`config.mk`:
```
export PLATFORM = asap7
export DESIGN_NAME = display_scan_mux
export DESIGN_NICKNAME = d
export VERILOG_FILES = /design/src/rtl/display_scan_mux.sv
export SDC_FILE = /design/constraint.sdc
export NUM_CORES = 1
export LEC_CHECK = 0
export BUFFER_PORTS_ARGS = -buffer_cell BUFx2_ASAP7_75t_R
export CAP_MARGIN = 20
export CORE_MARGIN = 1.2
export CORE_UTILIZATION = 25
export CORNER = TC
export DETAILED_ROUTE_END_ITERATION = 7
export SLEW_MARGIN = 30
export SYNTH_ARGS = -nofsm -noshare
export SYNTH_HDL_FRONTEND = slang
export SYNTH_SLANG_ARGS = --single-unit
```
`constraint.sdc`:
```
# times in ps, capacitances in fF
create_clock -name clk -period 600 [get_ports clk]
set_input_delay 30 -clock clk [delete_from_list [all_inputs] [get_ports clk]]
set_output_delay 30 -clock clk [all_outputs]
set_load 1 [all_outputs]
```
`src/rtl/display_scan_mux.sv`:
```
// display_scan_mux: time-multiplexed 4-digit scanner with blanking gaps, frame-synchronous update and leading-zero suppression
module display_scan_mux #(
    parameter int SCAN_DIV     = 1000,
    parameter int BLANK_CYCLES = 16
) (
    input  logic        clk,
    input  logic        rst_n,
    input  logic        load,
    input  logic [15:0] value,
    input  logic        lzs,
    output logic        a,
    output logic        b,
    output logic        c,
    output logic        d,
    output logic [3:0]  digit_en,
    output logic        frame_done,
    output logic        pending
);
    typedef enum logic {GAP, SHOW} state_t;
    localparam logic [15:0] SHOW_LAST = 16'(SCAN_DIV - 1);
    localparam logic [15:0] GAP_LAST  = 16'(BLANK_CYCLES - 1);
    state_t      state, state_n;
    logic [15:0] cnt, cnt_n, active, active_n, staging;
    logic [1:0]  idx, idx_n;
    logic [3:0]  nib;
    logic        last, boundary, blank_n;
    always_comb begin
        last     = cnt == (state == SHOW ? SHOW_LAST : GAP_LAST);
        boundary = state == SHOW && idx == 2'd3 && last;
        state_n  = last ? (state == GAP ? SHOW : GAP) : state;
        cnt_n    = last ? 16'd0 : cnt + 16'd1;
        idx_n    = state == SHOW && last ? idx + 2'd1 : idx;
        active_n = !boundary ? active : load ? value : pending ? staging : active;
        blank_n  = lzs && idx_n != 2'd0 && (active_n >> {idx_n, 2'b00}) == 16'd0;
    end
    always_ff @(posedge clk) begin
        if (!rst_n) begin
            state      <= GAP;
            cnt        <= 16'd0;
            idx        <= 2'd0;
            active     <= 16'd0;
            staging    <= 16'd0;
            pending    <= 1'b0;
            nib        <= 4'd0;
            digit_en   <= 4'hF;
            frame_done <= 1'b0;
        end else begin
            state      <= state_n;
            cnt        <= cnt_n;
            idx        <= idx_n;
            active     <= active_n;
            staging    <= load ? value : staging;
            pending    <= !boundary && (load || pending);
            nib        <= active_n[{idx_n, 2'b00} +: 4];
            digit_en   <= state_n == SHOW && !blank_n ? ~(4'b0001 << idx_n) : 4'hF;
            frame_done <= state_n == SHOW && idx_n == 2'd3 && cnt_n == SHOW_LAST;
        end
    end
    assign {a, b, c, d} = nib;
endmodule

```
**After elaboration in Yosys (flattened, before gate mapping)**

Cells that the tools add are included.

- $add $sub $neg: 2
- Equality and inequality tests: 4
- Shift-type cells: 3
- Mux-type cells: 8
- Bitwise gates (word level): 1
- Reduce and logical (&&, ||, !) cells: 15

Operator list:

| operator | number |
|---|---|
| $mux W16 | 4 |
| $add A16 B1 Y16 const B | 1 |
| $eq A16 B10 Y1 | 1 |
| $eq A16 B10 Y1 const B | 1 |
| $logic_not A16 Y1 | 1 |
| $shiftx A16 B5 Y4 | 1 |
| $shr A16 B4 Y16 | 1 |
| $mux W10 | 1 |
| $logic_and A1 B1 Y1 | 9 |
| $eq A2 B2 Y1 const B | 2 |
| $not A4 Y4 | 1 |
| $shl A1 B2 Y4 const A | 1 |
| $add A2 B1 Y2 const B | 1 |
| $logic_not A1 Y1 | 2 |
| $mux W1 | 2 |
| $mux W2 | 1 |
| $reduce_and A2 Y1 | 1 |
| $reduce_bool A2 Y1 | 1 |
| $logic_or A1 B1 Y1 | 1 |

- Bits in registers: 61
- Logic and storage cells: 42

**Longest topological paths before layout**

- Depth in word-level cells: 10
- Depth in mapped cells: 12
- Gate-level depth less buffers: 9

**Worst setup path after synthesis**

OpenSTA, ideal clock, no wires.

- Path kind: reg-to-reg
- From: register cnt[1]
- To: register cnt[15]
- Library setup time: 14.8 ps
- Data arrival time: 408.3 ps
- Slack: 176.9 ps
- Cell stages (with the launch flop): 11
- Buffers on the path: 1
- Period minus slack after synthesis: 423.1 ps
- Cell sequence: DFFHQNx1 BUFx3 OR4x1 OR4x1 OR2x2 OR3x1 OR2x2 OR3x1 OR3x1 XOR2x2 AND2x4

- Longest elaborated chain between the ends: 2

Ends and longest elaborated chain:

| element | line | source |
|---|---|---|
| from (decl) | 23 | `logic [15:0] cnt, cnt_n, active, active_n, staging;` |
| from (signal assigned) | 49 | `cnt <= cnt_n;` |
| $add A16 B1 Y16 or $eq A16 B10 Y1 (tied branches) | 31, 28 |  |
| $mux W16 * | 31 | `cnt_n = last ? 16'd0 : cnt + 16'd1;` |

Every way passes the cells marked *; elsewhere a longest branch is shown, timed or not.
A chain may end at the register's enable or synchronous reset.

**Worst setup path in the final report**

- From: register cnt[13]
- To: register digit_en[1]

- Longest elaborated chain between the ends: 9

Ends and longest elaborated chain:

| element | line | source |
|---|---|---|
| $eq A16 B10 Y1 * | 28 | `last = cnt == (state == SHOW ? SHOW_LAST : GAP_LAST);` |
| $logic_and A1 B1 Y1 (on tied branches) | 29, 32 |  |
| $mux W16 or $mux W2 (tied branches) | 33, 32 |  |
| $shr A16 B4 Y16 or $reduce_bool A2 Y1 (tied branches) | 34 | `blank_n = lzs && idx_n != 2'd0 && (active_n >> {idx_n, 2'b00}) == 16'd0;` |
| $logic_not A16 Y1 or $logic_and A1 B1 Y1 (tied branches) | 34 |  |
| $logic_and A1 B1 Y1 | 34 |  |
| $logic_not A1 Y1 | 55 | `digit_en <= state_n == SHOW && !blank_n ? ~(4'b0001 << idx_n) : 4'hF;` |
| $logic_and A1 B1 Y1 | 55 |  |
| $reduce_and A2 Y1 (no source line) | n/a |  |
| to (signal assigned) | 55 |  |
| to (decl) | 15 | `output logic [3:0] digit_en,` |

Marked as above.

==> run_results.csv <==
group,metric,value,unit
run_status,outcome,"finished, final reports clean",
route,first_pass_iters,4,
timing,finalHoldViolCount,0,
clocking,cts_setup_buffers,0,
synth,synth_common_cells,"DFFHQNx1, NAND2x1, INVx1, AND2x2, AND3x1",
synth,synthCells,384,
timing,relSlewSlack,0.554,
worst_setup_path,worst-endpoint-arrival,509,ps
timing,period_minus_slack,463,ps
clocking,cts.clk_slew.worst_paths,20,ps
synth,synthArstFlopShare,0,
grt,grt_overflow_total,0,
die,start_util,0.260,
layout,nNetsFinal,432,
worst_setup_path,crit_required,646,ps
timing,hold_slack,5.69,ps
synth,yosysSeqAreaShare,0.367,
timing,clock_skew,3.53,ps
die,die_width,16.3,um
die,pin_count,30,
layout,final_area,54.2,sq um
placement,place.port_buffers,29,
clocking,cts_max_path_buffers,2,
layout,stdcell_count,516,
layout,area_growth,11.8,%
timing,worstMarginPinSlew,143,ps
worst_setup_path,cpMostUsedCell,"OR3x1",
clocking,ctsResizeCount,0,
grt,grt_usage,0.0439,
synth,synth-seq-cells,61,
worst_setup_path,cp_slowest_cell,"DFFHQNx1",
synth,yosysMostFrequentCell,"DFFHQNx1",
die,design.core.area,187,sq um
timing,fmax,2.16,GHz
placement,gp_congestion,0.564,
pwr,leakagePower,48.4,nW
clocking,cts_tree,"done",
synth,avgSynthCellArea,0.126,sq um
route,m4_length,67,um
route,vias,3353,
synth,synth_area_leader_cell,"DFFHQNx1",
clocking,cts_root_buffer,"BUFx4",
synth,synth.top_cell.area_share,0.367,
grt,grt_pass1_wl,1510,um
synth,syn_area,48.4,sq um
die,dieArea,266,sq um
clocking,cts-buffers-inserted,9,
route,drt-initial-drc-count,43,
worst_setup_path,worstSetupPathType,"reg -> reg",
route,wire_per_inst,1.83,um
worst_setup_path,cpPeakStageDelay,71,ps
worst_setup_path,critPathLaunchType,"flop",
placement,place_inst,492,
route,dr.max_layer_used,"M5",
die,core.rowCount,50,
clocking,clk_latency,62,ps
timing,setup_viol,0,
clocking,htree_levels,3,
worst_setup_path,cp_max_fo,17,
route,ant_nets,0,
placement,dp_hpwl,707,um
placement,dpl_cell_area,51.9,sq um
route,drc,0,
synth,synth_area_leaders,"DFFHQNx1, NAND2x1, OA211x2",
grt,grt_pass1_vias,3125,
synth,yosys_warnings,1,
layout,antenna_cells,0,
timing,slew_violations,0,
route,m3_length,429,um
hold_path,hold_path_class,"in -> reg",
route,drt_wl_total,945,um
timing,grt_setup_unrepaired,"no",
synth,synth.distinct_cells,31,
placement,pre_cts_slack,146,ps
grt,grt_max_degree,35,
layout,drive_gt1_frac,0.351,
pwr,powerDensity,4290,nW/um^2
route,drt-m2-wl,415,um
pwr,irDropWorstVdd,0.000900,V
route,post_drt_via_cell_ratio,6.50,
die,die-height,16.3,um
layout,final_util,0.290,
layout,fill_cells,846,
run,cap_violations,0,
clocking,cts.sinks,61,
synth,synth_fp_nets,404,
pwr,p_total,0.233,mW
worst_setup_path,crit_chain,"AND4x1 -> AND5x1 -> OAI21x1 -> OA21x2 -> OR3x1 -> AO32x1 -> OR3x1 -> OR4x1 -> NAND3x1",
timing,finalCritPeriodShare,0.771,
synth,synth_ff_type,"DFFHQNx1",
timing,finalSetupTns,0,ps
worst_setup_path,endpoint_kind,"flop",
timing,setup_ws,137,ps
==> power by group <==
part | internal [mW] | switching, mW
sequential | 0.123 | 0.00231
combinational | 0.0109 | 0.0112
clock | 0.0436 | 0.0420
==> flip-flops by register name, indices dropped and copies added (netlist names) <==
register	cells
digit_en	4
cnt	16
frame_done	1
staging	16
idx	2
state	1
nib	4
pending	1
active	16
==> placed cells by master (no fill, tap or decap), drive strengths merged, types with 3 or more instances in the layout <==
master / count
OR2: 13
AND2: 27
NAND2: 41
NOR3: 6
OA211: 21
AO21: 17
OR4: 9
AO32: 3
NOR2: 15
DFFHQN: 61
AND5: 8
XOR2: 4
INV: 34
AOI21: 7
OA21: 18
AO22: 3
AND3: 24
OAI21: 9
OA31: 4
BUF: 56
OR3: 20
AND4: 6
==> routing by layer <==
metal,global-route usage,up-vias
M2,0.104,1784
M4,0.0127,28
M7,0,-
M3,0.0790,151
M1,-,1390
M5,0.0200,0
M6,0,0
==> worst paths after layout <==
path | start | to | slack [ps] | depth (start not counted)
worst min register to register | staging[4] | staging[4] | 64 | 2
worst min-delay path | value[12] | staging[12] | 6 | 4
worst max register to register | cnt[13] | digit_en[1] | 137 | 9
worst max-delay path | cnt[13] | digit_en[1] | 137 | 9
==> critical path: cells and delay by family (launching register included) <==
family	cells	cell delay (ps)
simple gates	6	223
flops	1	71
compound gates	3	147
==> cell families (layout without fill, tap and decap cells) <==
family	after synthesis	count (layout)	share of synthesized area
simple gates	170	170	0.328
compound gates	90	90	0.220
flops	61	61	0.367
buf+inv	58	90	0.0680
xor+xnor	5	5	0.0166
==> area by class of cell <==
class                      count  area [sq um]  area share
clock buffer                  15          1.57      0.0291
inverter                      34          1.49      0.0275
multi-input combinational    265          27.4       0.505
sequential                    61          17.8       0.328
tap                          100          2.92      0.0539
timing repair buffer          41          3.03      0.0560
==> timing repair <==
item                                    4_1_cts  5_1_grt
endpoints found under the hold margin         9        0
endpoints found under the setup margin        0        0
hold buffers                                  9        0
(Power assumes the default switching activity.)
